`src/rtl/reg_write_arbiter.sv`:
```
// Round-robin write arbiter: grants one requester per two-cycle round and drives a
// one-hot enable plus a shared data bus into a bank of 8-bit registers.
`default_nettype none

module reg_write_arbiter #(
    parameter int NREQ = 3,
    parameter int NREG = 4,
    parameter int AW   = 2
) (
    input  logic              clk,
    input  logic              reset,
    input  logic [NREQ-1:0]   req,
    input  logic [NREQ*AW-1:0] req_addr,
    input  logic [NREQ*8-1:0] req_data,
    output logic [NREQ-1:0]   ack,
    output logic [NREG-1:0]   reg_enable,
    output logic [7:0]        reg_data,
    output logic [1:0]        grant_id,
    output logic              busy,
    output logic [0:0]        state_dbg
);

    // Handshake: a requester raises req with addr/data and holds all three stable
    // until it sees its one-cycle ack; req still high after the ack cycle counts
    // as a fresh request that competes at lowest priority.
    localparam logic [0:0] IDLE  = 1'b0;
    localparam logic [0:0] WRITE = 1'b1;
    localparam logic [1:0] LAST_RESET = 2'(NREQ - 1);

    logic [0:0]    state;
    logic [1:0]    last_grant;
    logic          win_found;
    logic [1:0]    win_id;
    logic [1:0]    cand;
    logic [AW-1:0] win_addr;
    logic [7:0]    win_data;

    // Scan upward from the requester after the previous winner, wrapping mod NREQ.
    always_comb begin
        win_found = 1'b0;
        win_id    = '0;
        cand      = '0;
        for (int i = 1; i <= NREQ; i++) begin
            cand = 2'((int'(last_grant) + i) % NREQ);
            if (!win_found && req[cand]) begin
                win_found = 1'b1;
                win_id    = cand;
            end
        end
    end

    always_comb begin
        win_addr = req_addr[int'(win_id)*AW +: AW];
        win_data = req_data[int'(win_id)*8 +: 8];
    end

    // All outputs are registered; the IDLE edge that picks a winner loads the
    // write that is presented to the bank during the following WRITE cycle.
    always_ff @(posedge clk) begin
        if (reset) begin
            state      <= IDLE;
            last_grant <= LAST_RESET;
            reg_enable <= '0;
            reg_data   <= 8'h00;
            ack        <= '0;
            grant_id   <= 2'd0;
            busy       <= 1'b0;
        end else begin
            case (state)
                IDLE: begin
                    if (win_found) begin
                        state      <= WRITE;
                        last_grant <= win_id;
                        reg_enable <= NREG'(1) << win_addr;
                        reg_data   <= win_data;
                        ack        <= NREQ'(1) << win_id;
                        grant_id   <= win_id;
                        busy       <= 1'b1;
                    end
                end
                WRITE: begin
                    // reg_data is left holding; it is ignored while enables are low.
                    state      <= IDLE;
                    reg_enable <= '0;
                    ack        <= '0;
                    grant_id   <= 2'd0;
                    busy       <= 1'b0;
                end
                default: begin
                    state      <= IDLE;
                    reg_enable <= '0;
                    ack        <= '0;
                    grant_id   <= 2'd0;
                    busy       <= 1'b0;
                end
            endcase
        end
    end

    assign state_dbg = state;

endmodule

`default_nettype wire

```
`config.mk`:
```
export PLATFORM = asap7
export DESIGN_NAME = reg_write_arbiter
export DESIGN_NICKNAME = d
export VERILOG_FILES = /design/src/rtl/reg_write_arbiter.sv
export SDC_FILE = /design/constraint.sdc
export NUM_CORES = 1
export LEC_CHECK = 0
export ABC_CLOCK_PERIOD_IN_PS = 250
export CORE_UTILIZATION = 35
export CORNER = BC
export DETAILED_ROUTE_END_ITERATION = 8
export DONT_BUFFER_PORTS = 1
export REMOVE_ABC_BUFFERS = 1
export SYNTH_ARGS = -nofsm -noshare
export SYNTH_HDL_FRONTEND = slang
export SYNTH_SLANG_ARGS = --single-unit
```
`constraint.sdc`:
```
# times in ps, capacitances in fF
create_clock -name clk -period 250 [get_ports clk]
set_clock_uncertainty 15 [all_clocks]
set_input_delay 50 -clock clk [delete_from_list [all_inputs] [get_ports clk]]
set_output_delay 50 -clock clk [all_outputs]
set_load 3 [all_outputs]
```
`asap7_excerpts/config.mk`:
```
# From asap7/config.mk (excerpt)
# The design's config.mk overrides what is set with ?=.
export DONT_USE_CELLS          = *x1p*_ASAP7* *xp*_ASAP7*
export DONT_USE_CELLS          += SDF* ICG*
export IO_PLACER_H             ?= M4
export IO_PLACER_V             ?= M5
export PLACE_DENSITY ?= 0.60
export MIN_ROUTING_LAYER       ?= M2
export MIN_CLK_ROUTING_LAYER   ?= M4
export MAX_ROUTING_LAYER       ?= M7
```
`asap7_excerpts/tech.lef`:
```
# From asap7/lef/asap7_tech_1x_201209.lef (excerpt)
LAYER M2
  TYPE ROUTING ;
  DIRECTION HORIZONTAL ;
  WIDTH 0.018 ;
  PITCH 0.045 0.036 ;
END M2
LAYER M3
  TYPE ROUTING ;
  DIRECTION VERTICAL ;
  PITCH 0.036 ;
  WIDTH 0.018 ;
END M3
LAYER M4
  TYPE ROUTING ;
  DIRECTION HORIZONTAL ;
  PITCH 0.048 ;
  WIDTH 0.024 ;
END M4
LAYER M5
  TYPE ROUTING ;
  DIRECTION VERTICAL ;
  PITCH 0.048 ;
  WIDTH 0.024 ;
END M5
LAYER M6
  TYPE ROUTING ;
  DIRECTION HORIZONTAL ;
  PITCH 0.064 ;
  WIDTH 0.032 ;
END M6
LAYER M7
  TYPE ROUTING ;
  DIRECTION VERTICAL ;
  PITCH 0.064 ;
  WIDTH 0.032 ;
  TYPE ROUTING ;
  DIRECTION VERTICAL ;
END M7
# From asap7/lef/asap7sc7p5t_28_R_1x_220121a.lef (excerpt)
SITE asap7sc7p5t
  CLASS CORE ;
  SIZE 0.054 BY 0.270 ;
END asap7sc7p5t
```
`asap7_excerpts/setRC.tcl`:
```
# From asap7/setRC.tcl (excerpt)
# kohm/um and fF/um, for estimates until the routed wires are extracted.
set_layer_rc -layer M2 -resistance 4.62311E-02 -capacitance 1.84542E-01
set_layer_rc -layer M3 -resistance 3.63251E-02 -capacitance 1.53955E-01
set_layer_rc -layer M4 -resistance 2.03083E-02 -capacitance 1.89434E-01
set_layer_rc -layer M5 -resistance 1.93005E-02 -capacitance 1.71593E-01
set_layer_rc -layer M6 -resistance 1.18619E-02 -capacitance 1.76146E-01
set_layer_rc -layer M7 -resistance 1.25311E-02 -capacitance 1.47030E-01
set_wire_rc -signal -resistance 3.23151E-02 -capacitance 1.73323E-01
set_wire_rc -clock -resistance 5.13971E-02 -capacitance 1.44549E-01
```
`asap7_excerpts/cells.lib`:
```
/* An excerpt, not the whole library; the values are those that the flow read. It holds, for a
   selection of cell families, the type with the most total area after synthesis (run 1). It also
   covers part of the worst setup path after synthesis (run 1). Delay tables are given for some arcs
   of that path, cut to the rows and columns near its slews and loads. Of an arc's conditions, only
   those that set its delay on the path are kept. Units and nominal conditions, the same in each
   file, are given once. Everything else is left out. */
/* asap7/lib/NLDM/asap7sc7p5t_AO_RVT_FF_nldm_211120.lib.gz */
library (asap7sc7p5t_AO_RVT_FF_nldm_211120) {
  delay_model : table_lookup;
  capacitive_load_unit (1,ff);
  leakage_power_unit : "1pW";
  time_unit : "1ps";
  voltage_unit : "1V";
  nom_temperature : 0;
  nom_voltage : 0.77;
  operating_conditions (PVT_0P77V_0C) {
    process : 1;
    temperature : 0;
    voltage : 0.77;
  }
  lu_table_template (delay_template_7x7_x1) {
    variable_1 : input_net_transition;
    variable_2 : total_output_net_capacitance;
  }
  cell (AO222x2_ASAP7_75t_R) {
    area : 0.17496;
    leakage_power () {
      value : 140.366;
    }
    pin (Y) {
      direction : output;
      function : "(A1 * A2) + (B1 * B2) + (C1 * C2)";
      max_capacitance : 92.16;
      timing () {
        related_pin : "A2";
        timing_sense : positive_unate;
        timing_type : combinational;
        when : "(A1 * B1 * !B2 * !C1 * !C2)";
        cell_rise (delay_template_7x7_x1) {
          index_1 ("20, 40");
          index_2 ("1.44, 2.88, 5.76");
          values ( \
            "22.8745, 25.6771, 30.3458", \
            "26.1474, 29.0105, 33.7244" \
          );
        }
      }
    }
    pin (A1) {
      direction : input;
      capacitance : 0.612009;
    }
    pin (A2) {
      direction : input;
      capacitance : 0.577875;
    }
    pin (B1) {
      direction : input;
      capacitance : 0.608173;
    }
    pin (B2) {
      direction : input;
      capacitance : 0.561761;
    }
    pin (C1) {
      direction : input;
      capacitance : 0.652363;
    }
    pin (C2) {
      direction : input;
      capacitance : 0.609353;
    }
  }
}
/* asap7/lib/NLDM/asap7sc7p5t_INVBUF_RVT_FF_nldm_220122.lib.gz */
library (asap7sc7p5t_INVBUF_RVT_FF_nldm_211120) {
  lu_table_template (delay_template_7x7_x1) {
    variable_1 : input_net_transition;
    variable_2 : total_output_net_capacitance;
  }
  cell (BUFx2_ASAP7_75t_R) {
    area : 0.0729;
    pin (Y) {
      direction : output;
      function : "A";
      max_capacitance : 92.16;
      timing () {
        related_pin : "A";
        timing_sense : positive_unate;
        timing_type : combinational;
        cell_rise (delay_template_7x7_x1) {
          index_1 ("20, 40");
          index_2 ("5.76, 11.52");
          values ( \
            "23.4934, 31.2509", \
            "27.2907, 35.1222" \
          );
        }
      }
    }
    pin (A) {
      direction : input;
      capacitance : 0.577042;
    }
  }
  cell (BUFx3_ASAP7_75t_R) {
    area : 0.08748;
    pin (Y) {
      direction : output;
      function : "A";
      max_capacitance : 92.16;
      timing () {
        related_pin : "A";
        timing_sense : positive_unate;
        timing_type : combinational;
        cell_fall (delay_template_7x7_x1) {
          index_1 ("5, 10, 20");
          index_2 ("5.76, 11.52");
          values ( \
            "16.5021, 21.2998", \
            "18.1104, 22.91", \
            "21.196, 26.0084" \
          );
        }
      }
    }
    pin (A) {
      direction : input;
      capacitance : 0.693513;
    }
  }
  cell (INVx1_ASAP7_75t_R) {
    area : 0.04374;
    leakage_power () {
      value : 32.6162;
    }
    pin (Y) {
      direction : output;
      function : "!A";
      max_capacitance : 46.08;
    }
    pin (A) {
      direction : input;
      capacitance : 0.683716;
    }
  }
}
/* asap7/lib/NLDM/asap7sc7p5t_SIMPLE_RVT_FF_nldm_211120.lib.gz */
library (asap7sc7p5t_SIMPLE_RVT_FF_nldm_250407) {
  lu_table_template (delay_template_7x7) {
    variable_1 : input_net_transition;
    variable_2 : total_output_net_capacitance;
  }
  cell (AND2x4_ASAP7_75t_R) {
    area : 0.1458;
    cell_leakage_power : 182.783;
    leakage_power () {
      value : 182.783;
    }
    pin (Y) {
      direction : output;
      function : "(A * B)";
      max_capacitance : 184.32;
      timing () {
        related_pin : "B";
        timing_sense : positive_unate;
        timing_type : combinational;
        cell_rise (delay_template_7x7) {
          index_1 ("5, 10, 20");
          index_2 ("2.88, 5.76, 11.52");
          values ( \
            "14.0492, 16.5452, 20.8609", \
            "15.5063, 17.9984, 22.314", \
            "18.0845, 20.5913, 24.9055" \
          );
        }
      }
    }
    pin (A) {
      direction : input;
      capacitance : 1.12829;
    }
    pin (B) {
      direction : input;
      capacitance : 1.0873;
    }
  }
  cell (NAND2x2_ASAP7_75t_R) {
    area : 0.1458;
    pin (Y) {
      direction : output;
      function : "(!A) + (!B)";
      max_capacitance : 92.16;
      timing () {
        related_pin : "B";
        timing_sense : negative_unate;
        timing_type : combinational;
        cell_rise (delay_template_7x7) {
          index_1 ("10, 20, 40, 80");
          index_2 ("2.88, 5.76");
          values ( \
            "10.0419, 14.0515", \
            "12.9648, 17.418", \
            "17.103, 22.9483", \
            "23.1983, 30.8732" \
          );
        }
      }
    }
    pin (A) {
      direction : input;
      capacitance : 2.09909;
    }
    pin (B) {
      direction : input;
      capacitance : 2.22176;
    }
  }
  cell (OR3x2_ASAP7_75t_R) {
    area : 0.10206;
    pin (Y) {
      direction : output;
      function : "(A) + (B) + (C)";
      max_capacitance : 92.16;
      timing () {
        related_pin : "A";
        timing_sense : positive_unate;
        timing_type : combinational;
        cell_fall (delay_template_7x7) {
          index_1 ("5, 10, 20");
          index_2 ("5.76, 11.52, 23.04");
          values ( \
            "30.3851, 38.3175, 52.4881", \
            "31.597, 39.5291, 53.6926", \
            "34.4338, 42.3575, 56.557" \
          );
        }
      }
    }
    pin (A) {
      direction : input;
      capacitance : 0.654571;
    }
    pin (B) {
      direction : input;
      capacitance : 0.613134;
    }
    pin (C) {
      direction : input;
      capacitance : 0.643408;
    }
  }
}
/* asap7/lib/NLDM/asap7sc7p5t_SEQ_RVT_FF_nldm_220123.lib */
library (asap7sc7p5t_SEQ_RVT_FF_nldm_220123) {
  cell (DFFHQNx1_ASAP7_75t_R) {
    area : 0.2916;
    leakage_power () {
      value : 150.698;
    }
    pin (QN) {
      direction : output;
      function : "IQN";
      max_capacitance : 46.08;
    }
    pin (CLK) {
      direction : input;
      capacitance : 0.52201;
    }
    pin (D) {
      direction : input;
      capacitance : 0.62135;
    }
    ff (IQN,IQNN) {
      clocked_on : "CLK";
      next_state : "!D";
    }
  }
}
```
* Cells and area after synthesis (run 1), for the excerpt's cell types
Cells by type:
- DFFHQNx1 | count 19, area 5.540 um^2
- AND2x4 | count 10, area 1.458 um^2
- AO222x2 | count 8, area 1.400 um^2
- INVx1 | count 21, area 0.919 um^2
- BUFx2 | count 5, area 0.364 um^2
- NAND2x2 | count 2, area 0.292 um^2
- OR3x2 | count 2, area 0.204 um^2
- BUFx3 | count 2, area 0.175 um^2
- other types (20) | count 62, area 6.780 um^2
- total | count 131, area 17.132 um^2

* Worst setup path after synthesis (run 1), arc by arc
OpenSTA, ideal clock, no wires.
Start of the path: kind input port to flip-flop, arrival at the input port 50.0 ps
Arc by arc:
- BUFx3 | pins A to Y, transitions fall to fall, input slew 0.0 ps, fanout 8, output load 5.92 fF, cell delay 15.0 ps, output arrival 65.0 ps
- OR3x2 | pins A to Y, transitions fall to fall, input slew 13.0 ps, fanout 6, output load 6.20 fF, cell delay 33.1 ps, output arrival 98.1 ps
- NAND2x2 | pins B to Y, transitions fall to rise, input slew 22.1 ps, fanout 4, output load 4.62 fF, cell delay 16.2 ps, output arrival 114.3 ps
- BUFx2 | pins A to Y, transitions rise to rise, input slew 25.1 ps, fanout 10, output load 6.26 fF, cell delay 25.1 ps, output arrival 139.4 ps
- AO222x2 | pins A2 to Y, transitions rise to rise, input slew 21.8 ps, fanout 1, output load 1.09 fF, cell delay 22.5 ps, output arrival 161.9 ps
- AND2x4 | pins B to Y, transitions rise to rise, input slew 9.1 ps, fanout 1, output load 0.62 fF, cell delay 13.3 ps, output arrival 175.2 ps
End of the path: arrival 175.2 ps, required time 220.1 ps, path slack 44.9 ps

==> results of run 1 <==
synth_stat cells (all sizes together):
cell / number / area [µm²]
AND2: 17 / 2.070
AND3: 2 / 0.1750
AND4: 8 / 0.8165
AO21: 9 / 0.7873
AO221: 1 / 0.1458
AO222: 8 / 1.400
AO32: 4 / 0.4666
AOI21: 2 / 0.2333
AOI22: 1 / 0.1458
BUF: 10 / 0.9769
DFFHQN: 19 / 5.540
INV: 22 / 0.9769
NAND2: 5 / 0.5540
NAND3: 1 / 0.1604
NOR2: 6 / 0.6415
OA21: 2 / 0.2041
OA211: 4 / 0.4666
OA31: 2 / 0.4374
OAI21: 3 / 0.3499
OAI22: 2 / 0.2916
OR2: 1 / 0.08748
OR3: 2 / 0.2041
path summary, 6_finish.rpt:
check,to,cells past startpoint,slack (ps),start
worst max-delay path,reg_data[1],6,34,last_grant[1]
worst min register to register,reg_enable[1],2,34,reg_enable[1]
worst max register to register,reg_data[1],6,34,last_grant[1]
worst min-delay path,last_grant[1],1,2,reset
power breakdown:
group          switching [mW]  internal, mW  leakage, nW
combinational          0.0494        0.0443         7.37
sequential            0.00697         0.129         3.06
clock                  0.0365        0.0214        0.174
state kept, by name, summed over array words and instances, names as in the netlist:
signal and flops:
reg_data 8, reg_enable 4, last_grant 2, busy 1
ack 2, state_dbg 1, grant_id 1
metal layers:
metal / part of all wire, % / vias to the layer above
M1: - / 454
M2: 35 / 595
M3: 40 / 91
M4: 9.5 / 38
M5: 15 / 0
M6: 0 / 0
M7: 0 / -
cell families after synthesis:
group                  share of synthesized area (%)
AO/OA/AOI/OAI                                  28.77
buffers and inverters                          11.40
flip-flops                                     32.34
AND/OR/NAND/NOR                                27.49
layout make-up:
| class | instances | area (µm²) | share of cell area, % |
|---|---|---|---|
| Clock buffer | 4 | 0.2916 | 1.614 |
| Inverter | 22 | 0.9769 | 5.408 |
| Multi-Input combinational cell | 80 | 9.637 | 53.35 |
| Sequential cell | 19 | 5.540 | 30.67 |
| Tap cell | 50 | 1.458 | 8.071 |
| Timing Repair Buffer | 2 | 0.1604 | 0.8878 |
worst max-delay path, stage by stage (launching register included):
cell and delay [ps]:
DFFHQNx1 54, INVx2 13, OR3x2 38, NAND3x1 37, AO21x1 20, AO222x2 19, AND2x4 14
through the flow:
step | cells | util (%) | worst slack (ps)
after global placement | 172 | 37.64 | 34.88
final | 177 | 38.42 | 33.86
after floorplan | 121 | - | 43.13
after global routing | 177 | 38.42 | 28.42
after CTS | 177 | 38.42 | 35.60
after detailed placement | 172 | 37.64 | 31.14
==> results.txt, run 1 <==
- The run finished with clean final reports.
- Smallest hold slack: 1.996 ps
- The worst setup path is of the flip-flop to flip-flop kind.
- From left edge to right edge, the die measures 8.996 µm.
- Hpwl dp: 291.4 µm
- Most Used Layer, Global Route: M2
* Detailed-routed wire length on M4: about 34 µm
* Antenna Violating Nets Remaining: 0
* Sum of overflow across all layers after global routing: 0
- For this run, the number of Yosys warnings is 1.
* Core ar.: about 47 µm²
- Via count: 1178
* M2 usage in global routing: between 10% and 20%
* Highest-count cells in the layout ignoring fill and taps: INVx1 (21), DFFHQNx1 (19), AND2x4 (10), AO21x1 (9)
- Wires add up to approximately 360 µm.
* Cell area after synthesis: between 15 and 20 µm²
* Layout-stage area growth over the synthesis result: 5.450%
* Leak: roughly 11 nW
- In this run the number of H-tree levels came out at 1.
- STA classifies the critical path startpoint as a flip-flop.
- Leaving out fill and tap cells, the most frequent cell in the layout is INVx1.
* Clk slew on worst S/H paths: about 26 ps
- Amount of wire on M3 after detailed routing: 144 µm
* Clock tree root driver cell: BUFx2
* Routed len/inst: 2.028 µm
- The floorplan has 25 rows.
- The count of final max-slew check failures was 0.
- Shortest clock period the worst path allows after layout: 216.1 ps
- Total routing resource utilization after global routing: 5.624%
* Mapped Avg Cell Area: about 0.13 µm²
- Setup violation total in the final timing report: 0
- Post-CTS repair changed the size of 0 cells.
- The finished cells cover roughly 18 µm².
* Die ar.: slightly above 80 µm²
- Fraction of the yosys area taken by sequential cells: between 30 and 40%
* M4 Track Usage GR: about 2.2%
* Worst IR drop on VDD: about 2.5 mV
- Hold Path Class: primary input to flip-flop
- Of all nets on the critical path, the largest fanout is 12.
- Power per Cell Area: approximately 16000 mW/mm²
- The number of setup buffers added after CTS is 0.
- STA puts the critical path data required time at 265 ps.
- Cells after Synth: about 130
* Share of post-route cells with drive strength above 1: 37.01%
- The clock reaches the later pin of the worst-skew pair after 34 ps.
- Static timing analysis puts the maximum clock frequency at 4627 MHz.
- At the pin with the least slew margin, the transition time is between 50 and 60 ps.
- Worst endpoint data arrival time: 231 ps
- Vertical die dimension: 8.996 µm
* Total negative slack: 0 ps
- Net total in the final layout: between 150 and 200
* DR DRC count: 0
- Setup repair after global routing left no endpoint under its margin.
* Final Hold Vio Count: 0
- Total power for the finished layout comes to 0.2873 mW.
- The worst setup path is captured at a flip-flop.
- Area after detailed placement: about 18 µm²
* Hold-fix buffer count after cts: 1
- The detailed router finished its first iteration with 33 violations.
- The clock net in this run drives a total of 19 sinks.
* M2 WL: between 100 and 150 µm
* Num CTS Buffers: 3
- Ports placed on the boundary: 54
- In this run the tightest slew margin relative to its limit is between 80 and 90%.
- Fillers: around 240
* Global-route wire length before repair: 548 µm
- Max-cap violations: 0
- Number of optimization iterations in the first detailed-route pass: 2
- Initial standard-cell utilization of the core: 36.43%
- In this run, synthesis produced a sequential element count of 19.
- Entering global routing, the biggest net connects 18 pins.
- Number of vias per cell: around 6.7
- Clock tree from TritonCTS: built
* Grt M3 use: about a tenth
* Inserted Diodes: 0
* Buffers from clock root to sink, at most: 2
* Number of unique standard cell types used by synthesis: 28
- Input and output buffers added on the ports amount to 0.
- Routability-driven placement finished with a final weighted congestion of around 0.5.
- Via count of the first global-routing pass: between 1000 and 1500
* Crit share post-route: between 80 and 90%
Power figures use the tool's default switching activity.
==> run 2, diff against run 1 <==
CORE_UTILIZATION = 50   (was 35)
PLACE_DENSITY = 0.68   (was not set)
==> run 2 against run 1 <==
Worst setup slack gained 0.91 ps. Flip-flop and latch count is the same. Non-clock buffer count rose by 1. Critical path depth unchanged. Sequential power hardly changed. Power increased by 8.4%. Combinational power about the same. Cell area unchanged. Via count up 0.51%. Maximum frequency grew 0.42%. Die area is 24% lower. Critical endpoint is now reg_data[5]. Largest cell class unchanged. Largest power group unchanged.
==> results.txt, run 2 (same netlist as run 1, synthesis figures left out) <==
* Cell count of the worst hold path: 2 (+1)
* Area used by multi-input combinational logic: 9.637 µm² (unchanged)
* Leak: 10.83 nW (+2.2%)
- Clock tree from TritonCTS: built
- Initial standard-cell utilization of the core: 52.29% (+16 points)
* Total Routed Length: 340 µm (-5.3%)
- Max-slew violation total from the final report: 0 (unchanged)
- Setup repair after global routing left no endpoint under its margin.
- The total CTS buffers is 3 (unchanged).
- The worst reg-to-reg setup slack came to 35 ps (about the same).
- The run finished with clean final reports.
- Highest attainable clock frequency: 4646 MHz (+0.42%)
- Horizontal extent of the die: 7.853 µm (-13%)
- Peak fanout along the critical path: 12 (unchanged)
* Worst IR drop on VDD: 8.658 mV (+250%)
* Worst relative slew slack: 82.50% (+0.46 points)
- The I/O pin total came to 54 (unchanged).
- Startpoint of the worst register-to-register path: last_grant[1]
* Number of vias per cell: 6.965 (+4.6%)
* Antenna Violating Nets Remaining: 0 (unchanged)
* Element type at the critical path end: flip-flop
* Final Hold Vio Count: 0 (unchanged)
- The power density over the cells is 17240 mW/mm² (+8.4%).
- The worst-skew pair later-pin latency was 34 ps (about the same).
- The fraction of layout cells with a size suffix above 1 came to 37.50% (+0.49 points).
- The worst hold path begins at reset.
- Endpoint of the most critical register-to-register path: reg_data[5]
- The largest net degree at the start of global routing was 18 (unchanged).
- The critical path data required time was 265 ps (about the same).
- The height of the chip came to 7.853 µm (-13%).
- Clock tree root driver cell: BUFx2
* Setup violation total in the final timing report: 0 (unchanged)
* Worst hold endpoint: ack[0]
- The area of the die is 61.67 µm² (-24%).
- Net total in the final layout: 164 (+0.61%)
- Violation count after the first detailed-routing iteration: 18 (-45%)
- Hpwl dp: 272 µm (-6.7%)
- The final weighted congestion in routability-driven placement is 0.5074 (+1.4%).
- Sequential cell area: 5.540 µm² (unchanged)
- Crit share post-route: 86.09% (-0.36 points)
- The clock net sink count is 19 (unchanged).
* Number of optimization iterations in the first detailed-route pass: 2 (unchanged)
- Clk slew on worst S/H paths: 27 ps (about the same)
* Sum of overflow across all layers after global routing: 0 (unchanged)
* DR DRC count: 0 (unchanged)
* Total routing resource utilization after global routing: 6.903% (+1.3 points)
- Routed len/inst: 2.000 µm (-1.4%)
* Layout-stage area growth over the synthesis result: 5.450% (unchanged)
* Hold Path Class: primary input to flip-flop
- Highest-count cells in the layout ignoring fill and taps: INVx1 (21), DFFHQNx1 (19), AND2x4 (10), AO21x1 (9)
* Via count: 1184 (+0.51%)
* Buffers from clock root to sink, at most: 2 (unchanged)
- The max-capacitance violation count was 0 (unchanged).
- Amount of wire on M3 after detailed routing: 135 µm (-6.3%)
* Number of flip-flops under the largest register name: 8 (unchanged)
* Inserted Diodes: 0 (unchanged)
* Nature of the critical path startpoint: flip-flop
- Leaving out fill and tap cells, the most frequent cell in the layout is INVx1.
- Via count of the first global-routing pass: 1141 (+0.44%)
- Core ar.: 32.76 µm² (-30%)
- Detailed-routed wire length on M4: 49 µm (+44%)
* Largest register by flop count: reg_data
- The time the worst path needs with I/O delays and setup came to 215.2 ps (-0.9086 ps).
- Smallest hold slack: 5.121 ps (+3.124 ps)
- The worst-case reg-to-reg path depth is 6 (unchanged).
- The worst setup path is of the flip-flop to flip-flop kind.
- Largest registers: reg_data (8), reg_enable (4)
* Standard-cell row count: 21 (-16%)
* M2 WL: 121 µm (-3.2%)
- The count of H-tree levels built during CTS was 1 (unchanged).
- The number of input and output port buffers inserted was 0 (unchanged).
- The sum of negative setup slack is 0 ps (unchanged).
- Worst endpoint data arrival time: 231 ps (about the same)
* Global-route wire length before repair: 518 µm (-5.5%)
- The slew of the pin with the lowest slew margin is 56.01 ps (-1.476 ps).
* Fillers: 180 (-24%)
- The final total power was 0.3114 mW (+8.4%).
-- run 2: cell count changes in the layout (fill, tap and decap cells not counted) --
| cell | before | now |
|---|---|---|
| BUFx12 | 0 | 1 |
-- run 2: per-layer routing --
metal / up-vias / part of all wire (%) / GRT usage [%]
M7: - / 0 / 0
M6: 0 / 0 / 0
M5: 0 / 10 / 4.035
M4: 30 / 14 / 3.542
M3: 101 / 40 / 12.23
M2: 597 / 36 / 14.60
M1: 456 / - / -
-- run 2: worst max path at each step --
stage                       start     endpoint  slack, ps  cells past startpoint
finish              last_grant[1]  reg_data[5]         35                      6
detailed placement  last_grant[1]  reg_data[5]         31                      6
global route        last_grant[1]  reg_data[5]         27                      6
CTS                 last_grant[1]  reg_data[5]         35                      6
floorplan           last_grant[1]  reg_data[0]         43                      6
global placement    last_grant[1]  reg_data[5]         35                      6
-- run 2: stage by stage --
step                utilization (%)  worst slack [ps]  instance area [µm²]  cells
floorplan                         -             43.13                16.15    121
global placement              53.32             34.81                17.47    164
detailed placement            53.32             30.57                17.47    164
CTS                           54.92             34.70                17.99    169
global route                  55.14             27.44                18.06    170
finish                        55.14             34.77                18.06    170
-- run 2: cell type report --
class	count	share of cell area, %
multi-input combinational	80	53.35
sequential	19	30.67
tap	42	6.780
inverter	22	5.408
clock buffer	4	2.502
timing repair buffer	3	1.291
-- run 2: timing repair --
action,CTS,global route
resized for setup,0,0
hold buffers,1,1
setup buffers,0,0
endpoints found under the hold margin,1,1
-- run 2: power breakdown --
group | switching, mW | internal (mW) | total [mW] | leakage [nW]
clock network | 0.0386 | 0.0433 | 0.0819 | 0.359
registers | 0.00685 | 0.129 | 0.136 | 3.06
logic | 0.0492 | 0.0445 | 0.0938 | 7.41
total | 0.0947 | 0.217 | 0.311 | 10.8
-- run 2: worst max-delay path: stages (launching register included) --
cell,delay [ps]
DFFHQNx1,54
INVx2,13
OR3x2,38
NAND3x1,36
AO21x1,20
AO222x2,19
AND2x4,14
==> run 3, diff against run 2 <==
CTS_CLUSTER_DIAMETER = 15   (was not set)
MAX_ROUTING_LAYER = M5   (was not set)
==> run 3 against run 2 <==
Sequential share of layout area increased by 0.40 points. Register-to-register slack got worse by 2 ps. First-iteration DRC count increased by 110%.
==> results.txt, run 3 (same netlist as run 1, synthesis figures left out) <==
- The tree is rooted in a BUFx2.
* Via count of the first global-routing pass: 1123 (-1.6%)
- H-Tree Depth: 1 (unchanged)
* Internal reg-to-reg setup slack: 32 ps (-2 ps)
- Layout-stage area growth over the synthesis result: 4.088%
- The remaining routing DRC violations is 0 (unchanged).
- The final net count came to 163 (-0.61%).
* Sum of overflow across all layers after global routing: 0 (unchanged)
- Pre-CTS setup slack: 31.89 ps (+1.325 ps)
- Num CTS Buffers: 3 (unchanged)
- Number of optimization iterations in the first detailed-route pass: 3 (+1)
* Die ar.: 61.67 µm² (unchanged)
- Startpoint of the worst register-to-register path: last_grant[1]
* Largest registers: reg_data (8), reg_enable (4)
- The area occupied by multi-input gates is 9.637 µm² (unchanged).
- Critical path data required time: 264 ps (-2 ps)
* Clock insertion delay at the later pin of the skew report: 33 ps (about the same)
- The die boundary width came to 7.853 µm (unchanged).
- The largest net degree at the start of global routing came to 18 (unchanged).
* Post-cts resize count: 0 (unchanged)
- Share of post-route cells with drive strength above 1: 37.01% (-0.49 points)
- The flow ran to the end, and the final reports show no timing, DRC or antenna violations.
* Violation count after the first detailed-routing iteration: 37 (+19)
* Transition time at the pin with the least slew margin: 58.37 ps (+2.366 ps)
* Final Util: 54.43% (-0.71 points)
- The clock net sink count was 19 (unchanged).
* Count of buffers inserted at the top-level ports: 0 (unchanged)
* Via count: 1183 (-0.084%)
* Fillers: 182 (+1.1%)
* Post-CTS setup buffers: 0 (unchanged)
- Antenna Violating Nets Remaining: 0 (unchanged)
- Element type at the critical path end: flip-flop
- Largest register by flop count: reg_data
- The count of final max-slew check failures was 0 (unchanged).
* Hold Path Class: primary input to flip-flop
- Leak: 10.60 nW (-2.1%)
* Inserted Diodes: 0 (unchanged)
- The first-pass GRT wire length was 518 µm (unchanged).
- The peak fanout along the critical path is 12 (unchanged).
- The final wirelength came to 337 µm (-0.88%).
* Hold-fix buffer count after cts: 1 (unchanged)
* Total negative slack: 0 ps (unchanged)
- Buffers from clock root to sink, at most: 2 (unchanged)
* Unrepaired setup endpoints after global routing: no
- The library cells used most frequently in the layout, excluding fill and tap cells, are INVx1 (21), DFFHQNx1 (19), AND2x4 (10), AO21x1 (9).
- The worst register-to-register path ends at reg_data[1].
- The worst path arrival time came to 231 ps (about the same).
- Ports placed on the boundary: 54 (unchanged)
- The final-report hold violation count is 0 (unchanged).
- The worst-case reg-to-reg path depth is 6 (unchanged).
- Highest attainable clock frequency: 4594 MHz (-1.1%)
- Crit share post-route: 87.06% (+0.97 points)
- The clock transition at the registers of the reported paths came to 24 ps (-3 ps).
- Setup violation total in the final timing report: 0 (unchanged)
- Initial standard-cell utilization of the core: 52.29% (unchanged)
- The height of the chip is 7.853 µm (unchanged).
- The setup path with the least slack is of type flip-flop to flip-flop.
- The worst hold path depth is 1 (-1).
- Routability congestion estimate: 0.5696 (+12%)
- Clock tree from TritonCTS: built
* Standard-cell row count: 21 (unchanged)
- Worst hold endpoint: last_grant[1]
- The smallest setup slack after layout was 32.34 ps (-2.428 ps).
- Worst IR drop on VDD: 9.209 mV (+6.4%)
* Number of vias per cell: 7.000 (+0.51%)
- The power density over the cells came to 16080 mW/mm² (-6.7%).
* Max-cap violations: 0 (unchanged)
- Nature of the critical path startpoint: flip-flop
- The post-DP HPWL is 271.8 µm (about the same).
- Sequential cell area: 5.540 µm² (unchanged)
- Leading cell type in the layout, fill and taps excluded: INVx1
- The overall global routing resource usage is 8.865% (+2.0 points).
* Worst relative slew slack: 81.76% (-0.74 points)
- The time the worst path needs with I/O delays and setup came to 217.7 ps (+2.428 ps).
- The startpoint identified for the worst hold timing path is reset.
- The routed wire length per instance was 1.994 µm (-0.30%).
- Core ar.: 32.76 µm² (unchanged)
* Number of flip-flops under the largest register name: 8 (unchanged)
[run 3: cell type report]
class	instances	area share (%)
clock buffer	4	1.635
inverter	22	5.478
multi-input combinational	80	54.05
sequential	19	31.07
tap	42	6.868
timing repair buffer	2	0.8994
[run 3: power by group]
| part | switching (mW) | total, mW | internal [mW] |
|---|---|---|---|
| clock | 0.0361 | 0.0575 | 0.0214 |
| combinational | 0.0493 | 0.0936 | 0.0443 |
| sequential | 0.00682 | 0.136 | 0.129 |
[run 3: through the flow]
step	instance area, µm²	hold WS, ps	total power, mW	std cells
global placement	17.47	31.84	0.2327	164
CTS	17.83	2.586	0.2890	169
global route	17.83	1.591	0.2959	169
finish	17.83	3.256	0.2867	169
floorplan	16.15	31.22	0.2263	121
detailed placement	17.47	31.98	0.2337	164
[run 3: worst max-delay path by stage]
| stage | from | to | cells past startpoint |
|---|---|---|---|
| after floorplan | last_grant[1] | reg_data[0] | 6 |
| after global placement | last_grant[1] | reg_data[0] | 6 |
| after detailed placement | last_grant[1] | reg_data[5] | 6 |
| after CTS | last_grant[1] | reg_data[0] | 6 |
| after global routing | last_grant[0] | reg_data[5] | 5 |
| final | last_grant[1] | reg_data[1] | 6 |
[run 3: per-layer routing]
| metal | global-route usage (%) | up-vias | wire [µm] |
|---|---|---|---|
| M7 | - | - | 0 |
| M1 | - | 454 | - |
| M4 | 2.778 | 28 | 38 |
| M2 | 15.33 | 616 | 132 |
| M6 | - | 0 | 0 |
| M5 | 3.746 | 0 | 37 |
| M3 | 11.81 | 85 | 128 |
[run 3: critical path, stage by stage (launching register included)]
cell,delay [ps]
DFFHQNx1,53
INVx2,13
OR3x2,38
NAND3x1,37
AO21x1,20
AO222x2,19
AND2x4,14
